$ cat src/rtl/mem_loader_pkg.sv
// Shared types and field widths for the byte-stream data memory loader.
// Optional build macro: LOADER_CHECKSUM_EN adds the trailing checksum state.
package mem_loader_pkg;

    localparam int LEN_W  = 16;
    localparam int WORD_W = 32;
    localparam int ADDR_W = 32;

    localparam logic [7:0] SYNC_DEFAULT = 8'hA5;

    typedef enum logic [2:0] {
        IDLE,
        LEN_HI,
        LEN_LO,
        DATA,
        WRITE,
        DONE
`ifdef LOADER_CHECKSUM_EN
        , CHECK
`endif
    } state_t;

    // Big-endian assembly: earlier bytes end up in the high bits.
    function automatic logic [WORD_W-1:0] shift_byte(input logic [WORD_W-1:0] word,
                                                     input logic [7:0] b);
        return {word[WORD_W-9:0], b};
    endfunction

endpackage

$ cat src/rtl/mem_loader_timeout.sv
// Reloadable inter-byte watchdog. Reloads on 'load', counts down while
// 'enable' is high, and flags 'expired' once the count has run out.
module loader_timeout #(
    parameter int TIMEOUT_CYCLES = 1_000_000
) (
    input  logic clk,
    input  logic rst_n,
    input  logic load,
    input  logic enable,
    output logic expired
);

    localparam int CW = $clog2(TIMEOUT_CYCLES + 1);
    localparam logic [CW-1:0] RELOAD = CW'(TIMEOUT_CYCLES);

    logic [CW-1:0] cnt;

    // Down-counter: reload wins, otherwise decrement and saturate at zero.
    always_ff @(posedge clk or negedge rst_n) begin
        if (!rst_n)
            cnt <= RELOAD;
        else if (load)
            cnt <= RELOAD;
        else if (enable && cnt != '0)
            cnt <= cnt - CW'(1);
    end

    // Only meaningful while the owner is waiting on a byte.
    always_comb begin
        expired = enable && (cnt == '0);
    end

endmodule

$ cat src/rtl/mem_loader.sv
// Byte-stream loader: parses SYNC/LEN_HI/LEN_LO/payload frames from the UART
// and writes big-endian words into word-indexed data memory, holding the CPU
// off while a frame is in flight.
// Optional build macro: LOADER_CHECKSUM_EN (trailing XOR checksum byte).
module mem_loader
    import mem_loader_pkg::*;
#(
    parameter logic [ADDR_W-1:0] BASE_ADDR      = '0,
    parameter int                MAX_WORDS      = 256,
    parameter logic [7:0]        SYNC_BYTE      = SYNC_DEFAULT,
    parameter int                TIMEOUT_CYCLES = 1_000_000
) (
    input  logic              clk,
    input  logic              rst_n,
    input  logic [7:0]        in_data,
    input  logic              in_valid,
    output logic              in_ready,
    output logic [ADDR_W-1:0] mem_address,
    output logic [WORD_W-1:0] mem_write_data,
    output logic              mem_write,
    output logic              cpu_hold,
    output logic              done,
    output logic              error,
    output logic [LEN_W-1:0]  words_loaded
);

    localparam logic [LEN_W-1:0] MAX_LEN = LEN_W'(MAX_WORDS);

    state_t             state_q, state_d;
    logic [LEN_W-1:0]   len_q;
    logic [WORD_W-1:0]  word_q;
    logic [1:0]         byte_idx_q;
    logic [ADDR_W-1:0]  addr_q;
    logic [LEN_W-1:0]   words_q;
    logic               error_q;
`ifdef LOADER_CHECKSUM_EN
    logic [7:0]         csum_q;
`endif

    logic               accept;
    logic               sync_seen;
    logic [LEN_W-1:0]   len_full;
    logic               len_bad;
    logic [LEN_W-1:0]   words_inc;
    logic               last_word;
    logic               in_frame;
    logic               tmo_expired;
    logic               timeout_hit;

    // Shared decode used by both the FSM and the datapath.
    always_comb begin
        accept      = in_valid && in_ready;
        sync_seen   = accept && (in_data == SYNC_BYTE);
        len_full    = {len_q[LEN_W-1:8], in_data};
        len_bad     = len_full > MAX_LEN;
        words_inc   = words_q + LEN_W'(1);
        last_word   = words_inc == len_q;
        in_frame    = (state_q == LEN_HI) || (state_q == LEN_LO) || (state_q == DATA)
`ifdef LOADER_CHECKSUM_EN
                      || (state_q == CHECK)
`endif
                      ;
        // A byte landing on the expiry cycle still counts as on time.
        timeout_hit = tmo_expired && !accept;
    end

    loader_timeout #(
        .TIMEOUT_CYCLES (TIMEOUT_CYCLES)
    ) u_timeout (
        .clk     (clk),
        .rst_n   (rst_n),
        .load    (accept),
        .enable  (in_frame),
        .expired (tmo_expired)
    );

    // FSM state register.
    always_ff @(posedge clk or negedge rst_n) begin
        if (!rst_n) state_q <= IDLE;
        else        state_q <= state_d;
    end

    // FSM next-state logic.
    always_comb begin
        state_d = state_q;
        case (state_q)
            IDLE:   if (sync_seen) state_d = LEN_HI;
            LEN_HI: begin
                if (timeout_hit)  state_d = IDLE;
                else if (accept)  state_d = LEN_LO;
            end
            LEN_LO: begin
                if (timeout_hit) state_d = IDLE;
                else if (accept) begin
                    if (len_full == '0) state_d = DONE;
                    else if (len_bad)   state_d = IDLE;
                    else                state_d = DATA;
                end
            end
            DATA: begin
                if (timeout_hit)                        state_d = IDLE;
                else if (accept && byte_idx_q == 2'd3)  state_d = WRITE;
            end
            WRITE: begin
`ifdef LOADER_CHECKSUM_EN
                state_d = last_word ? CHECK : DATA;
`else
                state_d = last_word ? DONE : DATA;
`endif
            end
`ifdef LOADER_CHECKSUM_EN
            CHECK: begin
                if (timeout_hit)  state_d = IDLE;
                else if (accept)  state_d = (in_data == csum_q) ? DONE : IDLE;
            end
`endif
            DONE:    state_d = IDLE;
            default: state_d = IDLE;
        endcase
    end

    // FSM outputs, all decoded from the current state.
    always_comb begin
        in_ready  = 1'b1;
        mem_write = 1'b0;
        cpu_hold  = 1'b0;
        done      = 1'b0;
        case (state_q)
            LEN_HI, LEN_LO, DATA: cpu_hold = 1'b1;
            WRITE: begin
                in_ready  = 1'b0;
                mem_write = 1'b1;
                cpu_hold  = 1'b1;
            end
`ifdef LOADER_CHECKSUM_EN
            CHECK: cpu_hold = 1'b1;
`endif
            DONE: begin
                in_ready = 1'b0;
                done     = 1'b1;
            end
            default: ;
        endcase
    end

    // Frame datapath: length capture, word assembly, address/count, error flag.
    always_ff @(posedge clk or negedge rst_n) begin
        if (!rst_n) begin
            len_q      <= '0;
            word_q     <= '0;
            byte_idx_q <= '0;
            addr_q     <= BASE_ADDR;
            words_q    <= '0;
            error_q    <= 1'b0;
`ifdef LOADER_CHECKSUM_EN
            csum_q     <= '0;
`endif
        end else begin
            case (state_q)
                IDLE: begin
                    if (sync_seen) begin
                        error_q <= 1'b0;
                        words_q <= '0;
`ifdef LOADER_CHECKSUM_EN
                        csum_q  <= '0;
`endif
                    end
                end
                LEN_HI: begin
                    if (timeout_hit) error_q <= 1'b1;
                    else if (accept) begin
                        len_q[LEN_W-1:8] <= in_data;
`ifdef LOADER_CHECKSUM_EN
                        csum_q <= csum_q ^ in_data;
`endif
                    end
                end
                LEN_LO: begin
                    if (timeout_hit) error_q <= 1'b1;
                    else if (accept) begin
                        len_q[7:0] <= in_data;
                        byte_idx_q <= '0;
                        addr_q     <= BASE_ADDR;
                        if (len_bad) error_q <= 1'b1;
`ifdef LOADER_CHECKSUM_EN
                        csum_q <= csum_q ^ in_data;
`endif
                    end
                end
                DATA: begin
                    if (timeout_hit) error_q <= 1'b1;
                    else if (accept) begin
                        word_q     <= shift_byte(word_q, in_data);
                        byte_idx_q <= byte_idx_q + 2'd1;
`ifdef LOADER_CHECKSUM_EN
                        csum_q <= csum_q ^ in_data;
`endif
                    end
                end
                WRITE: begin
                    addr_q  <= addr_q + ADDR_W'(1);
                    words_q <= words_inc;
                end
`ifdef LOADER_CHECKSUM_EN
                CHECK: begin
                    if (timeout_hit)                     error_q <= 1'b1;
                    else if (accept && in_data != csum_q) error_q <= 1'b1;
                end
`endif
                default: ;
            endcase
        end
    end

    assign mem_address    = addr_q;
    assign mem_write_data = word_q;
    assign error          = error_q;
    assign words_loaded   = words_q;

endmodule

$ cat config.mk
export PLATFORM = ihp-sg13g2
export DESIGN_NAME = mem_loader
export DESIGN_NICKNAME = d
export VERILOG_FILES = /design/src/rtl/mem_loader_pkg.sv /design/src/rtl/mem_loader_timeout.sv /design/src/rtl/mem_loader.sv
export SDC_FILE = /design/constraint.sdc
export NUM_CORES = 1
export LEC_CHECK = 0
export BUFFER_PORTS_ARGS = -buffer_cell sg13g2_buf_2
export CAP_MARGIN = 5
export CORE_MARGIN = 24
export CORE_UTILIZATION = 52
export CTS_CLUSTER_DIAMETER = 40
export CTS_CLUSTER_SIZE = 8
export DETAILED_ROUTE_END_ITERATION = 8
export PLACE_DENSITY = 0.87
export SYNTH_ARGS = -nofsm -noshare
export SYNTH_HDL_FRONTEND = slang
export SYNTH_SLANG_ARGS = --single-unit
$ cat constraint.sdc
create_clock -name clk -period 1.6 [get_ports clk]
set_clock_uncertainty 0.2 [all_clocks]
set_input_delay 0.24 -clock clk [delete_from_list [all_inputs] [get_ports clk]]
set_output_delay 0.24 -clock clk [all_outputs]
set_load 0.01 [all_outputs]
# ---- Word-level counts from Yosys, hierarchy flattened
# Index checks and enable logic that the tools add are counted.
dict set report totals {
  reg_bits 122
  in_bits 11
  output_inout_bits 85
  elab_cells 95
}
dict set report op_classes {
  n_addsub 4
  order_cmp 1
  eq_ne 18
  n_mux 33
  bitwise_logic 1
  n_reduce_logical 29
}
# cell n
set ops {}
lappend ops {{$mux W32} 2}
lappend ops {{$pmux W32 S2} 1}
lappend ops {{$mux W20} 2}
lappend ops {{$add A32 B1 Y32 const B} 1}
lappend ops {{$pmux W16 S2} 1}
lappend ops {{$mux W3} 9}
lappend ops {{$logic_not A20 Y1} 1}
lappend ops {{$reduce_bool A20 Y1} 1}
lappend ops {{$sub A20 B1 Y20 const B} 1}
lappend ops {{$add A16 B1 Y16 const B} 1}
lappend ops {{$eq A16 B16 Y1} 1}
lappend ops {{$gt A16 B9 Y1 const B} 1}
lappend ops {{$logic_not A16 Y1} 1}
lappend ops {{$mux W16} 1}
lappend ops {{$pmux W3 S5} 1}
lappend ops {{$reduce_and A3 Y1} 4}
lappend ops {{$mux W2} 5}
lappend ops {{$ne A2 B2 Y1 const B} 5}
lappend ops {{$reduce_and A5 Y1} 2}
lappend ops {{$mux W1} 9}
lappend ops {{$ne A3 B3 Y1 const B} 3}
lappend ops {{$eq A8 B8 Y1 const B} 1}
lappend ops {{$reduce_bool A2 Y1} 4}
lappend ops {{$eq A3 B2 Y1 const B} 2}
lappend ops {{18 further kinds} 26}

# ---- Depth between registers and ports, before layout
# Gate-level depths: netlist of the first run.
dict set report depth {
  word_depth 8
  ltp_mapped 9
  depth_no_buf 6
}

# ---- By module
# A second synthesis of the first run with hierarchy kept.
dict set report unflattened {
  cells_unflattened 657
  area_unflattened_um2 11548.6
}
# module instances cells_per_inst area_each_um2 seq_area_each_um2
set by_module_without_submodules {}
lappend by_module_without_submodules {mem_loader 1 535 9567.3 4996.9}
lappend by_module_without_submodules {loader_timeout 1 122 1981.3 979.8}

# ---- Worst setup path before layout of the first run
# No wires, ideal clock.
dict set report synth_timing {
  kind {register to register}
  startpoint {register words_q[1] (netlist: words_loaded[1])}
  endpoint {register state_q[1]}
  setup_ns 0.119
  arrival_time_ns 1.304
  required_time_ns 1.281
  setup_slack_ns -0.023
  path_stages_with_launch 9
  n_path_buf 2
  synth_period_minus_slack_ns 1.623
  cell_sequence {dfrbpq_1 -> buf_2 -> and3_1 -> buf_1 -> and3_1 -> mux2_1 -> nor4_1 -> nand4_1 -> a21o_1}
}
dict set report synth_via {
  elab_chain_cells 4
}
# element line
set synth_lines {}
lappend synth_lines {{start: declaration} mem_loader.sv:34} ;# logic [LEN_W-1:0] words_q;
lappend synth_lines {{start signal: assignment} mem_loader.sv:202} ;# words_q <= words_inc;
lappend synth_lines {{$add A16 B1 Y16} mem_loader.sv:56} ;# words_inc = words_q + LEN_W'(1);
lappend synth_lines {{$eq A16 B16 Y1} mem_loader.sv:57} ;# last_word = words_inc == len_q;
lappend synth_lines {{$mux W3} mem_loader.sv:108} ;# state_d = last_word ? DONE : DATA;
lappend synth_lines {{$pmux W3 S5} mem_loader.sv:86} ;# case (state_q)
lappend synth_lines {{end signal: assignment} mem_loader.sv:80} ;# else state_q <= state_d;
lappend synth_lines {{end: declaration} mem_loader.sv:29} ;# state_t state_q, state_d;
# Every way passes these cells.
# A chain may end at the register's enable or synchronous reset.

# ---- Worst setup path after layout of the first run
dict set report layout_timing {
  startpoint {register words_q[2] (netlist: words_loaded[2])}
  endpoint {register state_q[2]}
}
# The elaborated chain is that of the path after synthesis.

==> metrics.txt, run 1 <==
number of pins with negative max-slew slack in the final report 0; clock-pin slew on the worst setup and hold paths 0.03 ns; Switching Share 27.1%; Metal2 demand-to-capacity share in global routing 24.4%; placed standard-cell area 0.0128 mm^2; source-to-sink clock delay at the later pin of the worst-skew pair 0.36 ns; clk buf depth 3; area of the core region 0.0212 mm^2; H-tree lvl count 5; PwrDens 987 mW/mm^2; clock network fraction of total power 28.9%; number of distinct library cells after synthesis 30; Worst path top cell family by delay simple AND/OR/NAND/NOR gates; sequential cell area 0.00599 mm^2; fraction of final layout cells sized beyond drive strength 1 22.9%; number of placement rows 38; number of nets in the layout 884; worst-path cell with the longest stage delay sg13g2_nand4_1; non-filler instance count after layout 877; # Max-Cap Violations 0; initial antenna violation count 0; die area 0.0385 mm^2; final period demand of the worst path 1.63 ns; IO Count 96; DIE HEIGHT 196 um; clock tree from TritonCTS built; slew margin rel. 89.7%; part of the total power dissipated in combinational logic 25.6%; Clock Tree Root sg13g2_buf_8; number of sinks on the clock net 122; final sum of negative setup slack -0.0798 ns; layer carrying the most global-route usage Metal2; global placement routability congestion 0.551; CP startpoint kind flop; worst hold margin 0.0191 ns; Cell Chain, Critical Path buf_1 > xnor2_1 > nor2b_1 > a221oi_1 > nor4_2 > nand4_1 > o21ai_1; design internal power 10.5 mW; path type of the worst setup path flop to flop; width of the die 196 um; number of port buffers 95; via count of the first global-routing pass 5739; post-synthesis register bit count 122; iteration-0 DRC count of the detailed router 404; max-fanout violation count 1; endpoint kind of the worst setup timing path flop; maximum single-stage delay on the critical path 0.22 ns; drt wl/cell 30.8 um; Most used DFF post-synth sg13g2_dfrbpq_1; Tightest Pin Transition 0.259 ns; Metal4 usage 0.674%; Design Area, Final 0.0147 mm^2; Hold Vio Cnt, Final 0; vias per cell 6.68; detailed-placement wirelength estimate 19.0 mm; post-synthesis net count 659; worst-case vdd ir drop 12.6 mV; area of the multi-input gates 0.00498 mm^2; leading cell type in the layout, fill and taps excluded sg13g2_buf_2; number of buffers created by CTS 49; number of cells produced by synthesis 648; FILL cells 902; effective utilization at floorplan 53.7%; status complete, but fails checks; tap cells 0; 1st-pass router iterations 4; data required time of the worst path 1.62 ns; post-placement cell count 803; type of the most critical hold path primary input to flop; Switching Power 3.92 mW; total DRC errors in the routed layout 0; DR vias 5856; achievable frequency 615 MHz; wire length of the first global-routing pass 41.0 mm; most frequent cells in the layout 118 x sg13g2_buf_2, 115 x sg13g2_dfrbpq_1, 90 x sg13g2_buf_1; worst path bufs/invs 1; Metal3 usage 12.7%; Inserted Diodes 0; critical path fanouts, max 5; Synthesis Warnings 1; GR Util All Layers 9.09%; Tcrit/Tclk final 102%; antenna viol nets, final 0; setup repair after global routing missed its margin true; maximum number of pins on one net before global-route repair 17; post-detailed-routing wire length 27.0 mm; area of the mapped netlist 0.0114 mm^2; mean instance size in the synthesized netlist 17.6 um^2; part of the Yosys area used for sequential elements 52.4%; Reg power frac 45.5%; layout overhead on the synthesized area 28.5%; violations in the final reports fanout limit, setup timing; total of endpoints with negative setup slack in the final report 4; crit path DAT 1.65 ns; final design utilization 69.0%; post-route worst setup slack -0.0273 ns; Overflow after GRT 0; Static Leakage 539 nW
==> synthesized netlist by cell type (9+ instances only) <==
library cell / n / area [um^2]
sg13g2_dfrbpq_1: 122 / 5980
sg13g2_mux2_1: 62 / 1120
sg13g2_o21ai_1: 59 / 535
sg13g2_nand2_1: 48 / 348
sg13g2_nand3_1: 44 / 399
sg13g2_nor2_1: 43 / 312
sg13g2_buf_1: 34 / 247
sg13g2_inv_1: 32 / 174
sg13g2_a21oi_1: 20 / 181
sg13g2_nor3_1: 19 / 172
sg13g2_nor4_1: 19 / 207
sg13g2_nand4_1: 18 / 196
sg13g2_xnor2_1: 18 / 261
sg13g2_and2_1: 15 / 136
sg13g2_buf_2: 12 / 109
sg13g2_nand2b_1: 12 / 109
sg13g2_xor2_1: 11 / 160
sg13g2_a21o_1: 9 / 114
==> state kept, by name, summed over array words and instances (netlist names) <==
register	flops
mem_address	32
mem_write_data	32
u_timeout.cnt	20
len_q	16
words_loaded	16
state_q	3
byte_idx_q	2
error	1
==> logic make-up (layout without fill, tap and decap cells) <==
family                    count (synthesis)  count (layout)  share of synthesized area (%)
muxes                                    62              62                           9.86
buffers and inverters                    79             308                           4.77
AOI/OAI and AO/OA                        94              94                           7.95
and+or+nand+nor                         262             262                           21.3
DFF                                     122             122                           52.4
xor gates and xnor gates                 29              29                           3.69
==> power groups by stage <==
| stage | Combinational [mW] | Sequential, mW | Clock (mW) |
|---|---|---|---|
| 3_5_place_dp | 3.56 | 6.56 | 0 |
| 3_3_place_gp | 3.40 | 6.48 | 0 |
| 4_1_cts | 3.66 | 6.54 | 4.18 |
| 6_report | 3.70 | 6.58 | 4.18 |
| 5_1_grt | 4.05 | 6.69 | 4.35 |
| 2_1_floorplan | 1.98 | 6.53 | 0 |
==> worst paths after layout <==
kind | startpoint | end | slack (ns) | cells past startpoint
max in group asynchronous | rst_n | u_timeout.cnt[19]$_DFFE_PN1P_ | 0.82 | 3
worst max register to register | words_loaded[2]$_DFFE_PN0P_ | state_q[2]$_DFFE_PN0P_ | -0.03 | 7
worst min register to register | mem_address[18]$_DFFE_PN0P_ | mem_address[18]$_DFFE_PN0P_ | 0.11 | 1
worst max-delay path | words_loaded[2]$_DFFE_PN0P_ | state_q[2]$_DFFE_PN0P_ | -0.03 | 7
min in group asynchronous | rst_n | mem_write_data[14]$_DFFE_PN0P_ | 0.05 | 2
worst min-delay path | in_data[0] | len_q[8]$_DFFE_PN0P_ | 0.02 | 3
==> final cells by class <==
cell class,count,share of cell area (%)
Multi-Input combinational cell,447,33.9
Sequential cell,122,40.9
Timing Repair Buffer,221,13.5
Clock inverter,6,0.223
Clock buffer,49,10.3
Inverter,32,1.23
==> stage by stage <==
stage | power [mW] | setup slack [ns]
final | 14.5 | -0.0273
after global routing | 15.1 | -0.0998
after CTS | 14.4 | -0.0164
after detailed placement | 10.1 | -0.0503
after global placement | 9.88 | 0.0455
after floorplan | 8.51 | 0.000699
==> layer usage <==
metal	part of all wire (%)	up-vias	wire, um
Metal3	40	283	10700
Metal5	0.011	-	3
Metal2	54	2747	14500
Metal1	-	2824	-
Metal4	6.6	2	1780
==> worst register-to-register path, stage delays in order, from the launching register on <==
cell	delay [ns]
sg13g2_dfrbpq_1	0.19
sg13g2_buf_1	0.15
sg13g2_xnor2_1	0.16
sg13g2_nor2b_1	0.13
sg13g2_a221oi_1	0.11
sg13g2_nor4_2	0.19
sg13g2_nand4_1	0.22
sg13g2_o21ai_1	0.13
==> timing repair <==
| item | in CTS | in global routing |
|---|---|---|
| gates resized for setup | 11 | 23 |
| endpoints found under the hold margin | 16 | 0 |
| hold buffers | 6 | 0 |
| pin swaps | 3 | 20 |
| setup buffers | 3 | 11 |
| setup endpoints to repair | 17 | 64 |
Power figures use the tool's default switching activity.
==> inputs of run 2 (changes only) <==
--- a/config.mk
+++ b/config.mk
@@ -10,9 +10,10 @@
 export CORE_MARGIN = 24
 export CORE_UTILIZATION = 52
 export CTS_CLUSTER_DIAMETER = 40
-export CTS_CLUSTER_SIZE = 8
+export CTS_CLUSTER_SIZE = 6
 export DETAILED_ROUTE_END_ITERATION = 8
 export PLACE_DENSITY = 0.87
 export SYNTH_ARGS = -nofsm -noshare
 export SYNTH_HDL_FRONTEND = slang
+export SYNTH_HIERARCHICAL = 1
 export SYNTH_SLANG_ARGS = --single-unit
==> run 2 against run 1 <==
  * The flow still finishes with violations (fanout limit, setup timing)
  * Total power shrank 2.4%
  * Area after synthesis grew 1.2%
  * Via count grew 8.5%
  * Setup slack lost 0.15 ns
  * Cell area grew 4.8%
  * Clock power is essentially flat
  * Hold slack is essentially flat
  * Core utilization grew 2.9 points
  * Wire length grew 1.9%
  * Non-clock buffer count grew 68
==> metrics.txt, run 2 <==
ranking of synthesized cells by area sg13g2_dfrbpq_1 52%, sg13g2_mux2_1 8.5%, sg13g2_o21ai_1 5.8%, sg13g2_nand3_1 3.8%, sg13g2_nor2_1 3.2%; data required time of the worst path 1.62 ns; number of placement rows 38; part of the Yosys area used for sequential elements 51.8%; fraction of final layout cells sized beyond drive strength 1 22.3%; number of sinks on the clock net 122; detailed-routed wire length on Metal3 10.8 mm; IO Count 96; number of distinct library cells after synthesis 37; post-synthesis net count 668; type of the most critical hold path primary input to flop; leading cell type in the layout, fill and taps excluded sg13g2_buf_1; die area 0.0388 mm^2; area of the core region 0.0214 mm^2; status complete, but fails checks; number of port buffers 95; DR vias 6351; path type of the worst setup path flop to flop; effective utilization at floorplan 54.0%; clk buf depth 3; DIE HEIGHT 197 um; number of buffers created by CTS 49; clock tree from TritonCTS built; # Max-Cap Violations 0; GR Util All Layers 9.09%; maximum number of pins on one net before global-route repair 17; Overflow after GRT 0; Worst path top cell family by delay simple AND/OR/NAND/NOR gates; mean instance size in the synthesized netlist 17.6 um^2; vias per cell 6.59; achievable frequency 564 MHz; number of cells produced by synthesis 657; critical path fanouts, max 2; Cell Chain, Critical Path or3_1 > nor3_2 > nand4_1 > nor2_2 > nor2_2 > a21o_1 > a22oi_1 > a21o_1 > buf_2 > nand4_1 > o21ai_1; library cell occupying the most area in the post-synthesis netlist sg13g2_dfrbpq_1; Most used DFF post-synth sg13g2_dfrbpq_1; max-fanout violation count 1; via count of the first global-routing pass 6032; violations in the final reports fanout limit, setup timing; Hold Vio Cnt, Final 0; tap cells 0; worst-case vdd ir drop 26.0 mV; CP startpoint kind flop; wire length of the first global-routing pass 41.5 mm; source-to-sink clock delay at the later pin of the worst-skew pair 0.37 ns; Design Area, Final 0.0154 mm^2; crit path DAT 1.79 ns; number of pins with negative max-slew slack in the final report 0; Static Leakage 517 nW; endpoint kind of the worst setup timing path flop; Tcrit/Tclk final 111%; antenna viol nets, final 0; clock-pin slew on the worst setup and hold paths 0.02 ns; Inserted Diodes 0; maximum single-stage delay on the critical path 0.18 ns; post-detailed-routing wire length 27.5 mm; PwrDens 919 mW/mm^2; total of endpoints with negative setup slack in the final report 7; number of nets in the layout 970; final total power 14.1 mW; placed standard-cell area 0.0133 mm^2; length of routed Metal4 wiring 2.10 mm; worst path bufs/invs 1; Routed Metal2 length 14.6 mm; Synthesis Warnings 4; Clock Tree Root sg13g2_buf_8; most frequently used cell type in the post-synthesis netlist sg13g2_dfrbpq_1; most frequent cells in the layout 159 x sg13g2_buf_1, 115 x sg13g2_dfrbpq_1, 108 x sg13g2_buf_2; post-synthesis register bit count 122; width of the die 197 um; worst-path cell with the longest stage delay sg13g2_dfrbpq_1; initial antenna violation count 0; top cells by instance count after synthesis 122 x sg13g2_dfrbpq_1, 74 x sg13g2_o21ai_1, 54 x sg13g2_mux2_1; iteration-0 DRC count of the detailed router 558; 1st-pass router iterations 5; fraction of post-synthesis cell area in the top cell type by area 51.8%; post-route worst setup slack -0.173 ns; global placement routability congestion 0.563; final period demand of the worst path 1.77 ns; drt wl/cell 28.5 um; slew margin rel. 86.2%; area of the mapped netlist 0.0115 mm^2; setup repair after global routing missed its margin true; H-tree lvl count 5; detailed-placement wirelength estimate 19.5 mm; layout overhead on the synthesized area 33.0%; total DRC errors in the routed layout 0; Tightest Pin Transition 0.347 ns
-- run 2: what timing repair did --
item,4_1_cts,5_1_grt
resized for setup,19,18
pin swaps,4,12
hold buffers,7,0
setup buffers,9,18
endpoints found under the hold margin,20,0
cloned,0,0
endpoints found under the setup margin,7,29
-- run 2: final cells by class --
type	instances	area (um^2)
repair buffers	289	2550
flip-flops and latches	122	5990
clock inverters	6	32.7
inverters	26	149
multi-input cells	471	5130
clock buffers	50	1510
fillers	845	6010
-- run 2: worst register-to-register path: stages, from the launching register on --
cell	delay, ns
sg13g2_dfrbpq_1	0.18
sg13g2_or3_1	0.17
sg13g2_nor3_2	0.10
sg13g2_nand4_1	0.18
sg13g2_nor2_2	0.10
sg13g2_nor2_2	0.04
sg13g2_a21o_1	0.12
sg13g2_a22oi_1	0.09
sg13g2_a21o_1	0.15
sg13g2_buf_2	0.09
sg13g2_nand4_1	0.13
sg13g2_o21ai_1	0.08
-- run 2: report_power, final --
part / total [mW] / switching (mW) / internal [mW]
Combinational: 3.79 / 2.02 / 1.77
Clock: 4.18 / 1.20 / 2.98
Sequential: 6.15 / 0.538 / 5.61
Total: 14.1 / 3.76 / 10.4
-- run 2: final timing paths --
check | from | endpoint | slack (ns) | cells after the start
setup / recovery | u_timeout/cnt[10]$_DFFE_PN0P_ | state_q[2]$_DFFE_PN0P_ | -0.17 | 11
hold / removal | in_data[7] | len_q[15]$_DFFE_PN0P_ | 0.02 | 3
setup reg to reg | u_timeout/cnt[10]$_DFFE_PN0P_ | state_q[2]$_DFFE_PN0P_ | -0.17 | 11
hold reg to reg | mem_address[18]$_DFFE_PN0P_ | mem_address[18]$_DFFE_PN0P_ | 0.11 | 1
max in group asynchronous | rst_n | mem_write_data[30]$_DFFE_PN0P_ | 0.79 | 3
min in group asynchronous | rst_n | mem_address[14]$_DFFE_PN0P_ | 0.05 | 2
-- run 2: logic make-up after synthesis --
family,synth area share [%]
simple gates,22.4
flops,51.8
compound gates,9.98
buf+inv,4.74
mux,8.48
xor+xnor,2.64
-- run 2: stage by stage --
stage / setup slack (ns) / hold slack, ns / std cells / setup TNS (ns) / utilization, %
after CTS: -0.159 / 0.00288 / 946 / -0.427 / 70.8
after detailed placement: -0.181 / 0.101 / 874 / -0.904 / 62.3
after global routing: -0.280 / -0.00120 / 964 / -1.28 / 71.9
after floorplan: -0.144 / 0.0776 / 657 / -0.234 / -
after global placement: -0.0943 / 0.0918 / 874 / -0.408 / 62.3
final: -0.173 / 0.0187 / 964 / -0.574 / 71.9
-- run 2: metal layers --
layer	vias to the layer above	GRT usage, %	part of all wire (%)
Metal1	3043	-	-
Metal2	2925	24.5	53
Metal3	377	12.8	39
Metal4	6	0.466	7.6
Metal5	-	0	0.033
==> inputs of run 3 (changes only) <==
--- a/config.mk
+++ b/config.mk
@@ -13,6 +13,7 @@
 export CTS_CLUSTER_SIZE = 6
 export DETAILED_ROUTE_END_ITERATION = 8
 export PLACE_DENSITY = 0.87
+export SETUP_SLACK_MARGIN = 0.2
 export SYNTH_ARGS = -nofsm -noshare
 export SYNTH_HDL_FRONTEND = slang
 export SYNTH_HIERARCHICAL = 1
==> constraint.sdc (replaced) <==
create_clock -name clk -period 1.6 [get_ports clk]
set_clock_uncertainty 0.2 [all_clocks]
set_input_delay 0.08 -clock clk [delete_from_list [all_inputs] [get_ports clk]]
set_output_delay 0.08 -clock clk [all_outputs]
set_load 0.01 [all_outputs]
==> run 3 against run 2 <==
  * The flow still finishes with violations (fanout limit, setup timing)
  * Combinational power grew 15%
  * Sequential share of layout area is 2.6 points lower
  * First-iteration DRC count up 28%
  * Setup slack worse by 0.13 ns
  * Global-route usage grew 0.35 points
  * Wire length rose by 13%
  * Cell area grew 7.6%
  * Die area stayed put
  * Highest routed layer unchanged
==> metrics.txt, run 3 (synthesized netlist as in run 2, its figures left out) <==
status complete, but fails checks; violations in the final reports fanout limit, setup timing; max-fanout violation count 1; FILL cells 774; PwrDens 895 mW/mm^2; Tcrit/Tclk final 119%; GR Util All Layers 9.45%; Overflow after GRT 0; drt wl/cell 30.9 um; uppermost routed layer Metal5; path type of the worst setup path flop to flop; width of the die 197 um; post-detailed-routing wire length 31.0 mm; 1st-pass router iterations 5; number of placement rows 38; final period demand of the worst path 1.90 ns; number of sinks on the clock net 122; fraction of final layout cells sized beyond drive strength 1 32.8%; Clock Tree Root sg13g2_buf_8; achievable frequency 525 MHz; maximum single-stage delay on the critical path 0.21 ns; endpoint kind of the worst setup timing path flop; die area 0.0388 mm^2; DR vias 6725; detailed-placement wirelength estimate 19.2 mm; number of pins with negative max-slew slack in the final report 0; setup repair after global routing missed its margin true; number of port buffers 95; maximum number of pins on one net before global-route repair 17; clk buf depth 3; initial antenna violation count 0; worst-path cell with the longest stage delay sg13g2_nor4_2; global placement routability congestion 0.543; Cell Chain, Critical Path nor4_2 > and2_2 > nand4_1 > nor2_2 > nor2_2 > a21o_1 > a22oi_1 > a21o_1 > buf_2 > nand4_1 > o21ai_1; Routed Metal2 length 16.7 mm; worst-case vdd ir drop 13.1 mV; post-placement cell count 854; Static Leakage 472 nW; H-tree lvl count 5; tap cells 0; total of endpoints with negative setup slack in the final report 5; worst path bufs/invs 1; antenna viol nets, final 0; wire length of the first global-routing pass 42.7 mm; Tightest Pin Transition 0.250 ns; DIE HEIGHT 197 um; area of the core region 0.0214 mm^2; crit path DAT 1.93 ns; data required time of the worst path 1.63 ns; IO Count 96; non-filler instance count after layout 1006; # Max-Cap Violations 0; vias per cell 6.68; number of nets in the layout 1010; length of routed Metal4 wiring 2.87 mm; detailed-routed wire length on Metal3 11.4 mm; layout overhead on the synthesized area 43.1%; final sum of negative setup slack -0.984 ns; Worst path top cell family by delay simple AND/OR/NAND/NOR gates; number of buffers created by CTS 49; leading cell type in the layout, fill and taps excluded sg13g2_buf_1; type of the most critical hold path primary input to flop; clock-pin slew on the worst setup and hold paths 0.03 ns; critical path fanouts, max 2; total DRC errors in the routed layout 0; source-to-sink clock delay at the later pin of the worst-skew pair 0.37 ns; via count of the first global-routing pass 6186; CP startpoint kind flop; effective utilization at floorplan 54.0%; post-route worst setup slack -0.304 ns; Inserted Diodes 0; Hold Vio Cnt, Final 0; clock tree from TritonCTS built; iteration-0 DRC count of the detailed router 714; slew margin rel. 90.0%; most frequent cells in the layout 146 x sg13g2_buf_1, 135 x sg13g2_buf_2, 102 x sg13g2_dfrbpq_1
==> run 3: cell count changes in the layout (fill, tap and decap cells not counted), sizes merged <==
cell / change
dlygate4sd3: +3
buf: +39
==> run 3: worst register-to-register path, stage by stage, from the launching register on <==
cell,delay (ns)
sg13g2_dfrbpq_2,0.19
sg13g2_nor4_2,0.21
sg13g2_and2_2,0.16
sg13g2_nand4_1,0.17
sg13g2_nor2_2,0.12
sg13g2_nor2_2,0.05
sg13g2_a21o_1,0.11
sg13g2_a22oi_1,0.09
sg13g2_a21o_1,0.15
sg13g2_buf_2,0.09
sg13g2_nand4_1,0.13
sg13g2_o21ai_1,0.09
==> run 3: worst paths after layout <==
kind	startpoint	end	slack, ns	cells past startpoint
hold reg to reg	mem_write_data[28]$_DFFE_PN0P_	mem_write_data[28]$_DFFE_PN0P_	0.11	1
hold / removal	in_data[3]	state_q[2]$_DFFE_PN0P_	0.05	7
setup reg to reg	u_timeout/cnt[2]$_DFFE_PN0P_	state_q[2]$_DFFE_PN0P_	-0.30	11
min in group asynchronous	rst_n	mem_write_data[25]$_DFFE_PN0P_	0.31	3
setup / recovery	u_timeout/cnt[2]$_DFFE_PN0P_	state_q[2]$_DFFE_PN0P_	-0.30	11
max in group asynchronous	rst_n	words_loaded[2]$_DFFE_PN0P_	0.50	4
==> run 3: timing repair <==
item	4_1_cts	5_1_grt
pin swaps	32	66
setup buffers	48	36
endpoints found under the setup margin	96	118
gates resized for setup	72	107
hold buffers	10	0
endpoints found under the hold margin	45	0
==> run 3: through the flow <==
step           hold slack (ns)  total power [mW]  area [um^2]  setup slack [ns]  util (%)
2_1_floorplan          -0.0244              8.37        11700            -0.144         -
3_3_place_gp            0.0829              9.45        13200            -0.105      61.8
3_5_place_dp            0.0895              9.71        13200            -0.188      61.8
4_1_cts                0.00137              14.2        15600            -0.137      73.0
5_1_grt                 0.0560              15.4        16500            -0.394      77.3
6_report                0.0535              14.8        16500            -0.304      77.3
==> run 3: where the power goes <==
part           internal, mW  switching (mW)
logic                  2.17            2.20
registers              5.63           0.575
clock network          2.99            1.23
==> run 3: final cells by class <==
class	instances	area, um^2	share of cell area, %
sequential	122	6010	36.4
multi-input combinational	471	5380	32.5
timing repair buffer	329	3420	20.7
clock buffer	52	1530	9.23
inverter	26	161	0.977
clock inverter	6	32.7	0.198
==> run 3: routing by layer <==
metal	up-vias	track usage, %
Metal2	3149	26.0
Metal1	3130	-
Metal4	13	0.375
Metal3	433	12.9
Metal5	-	0
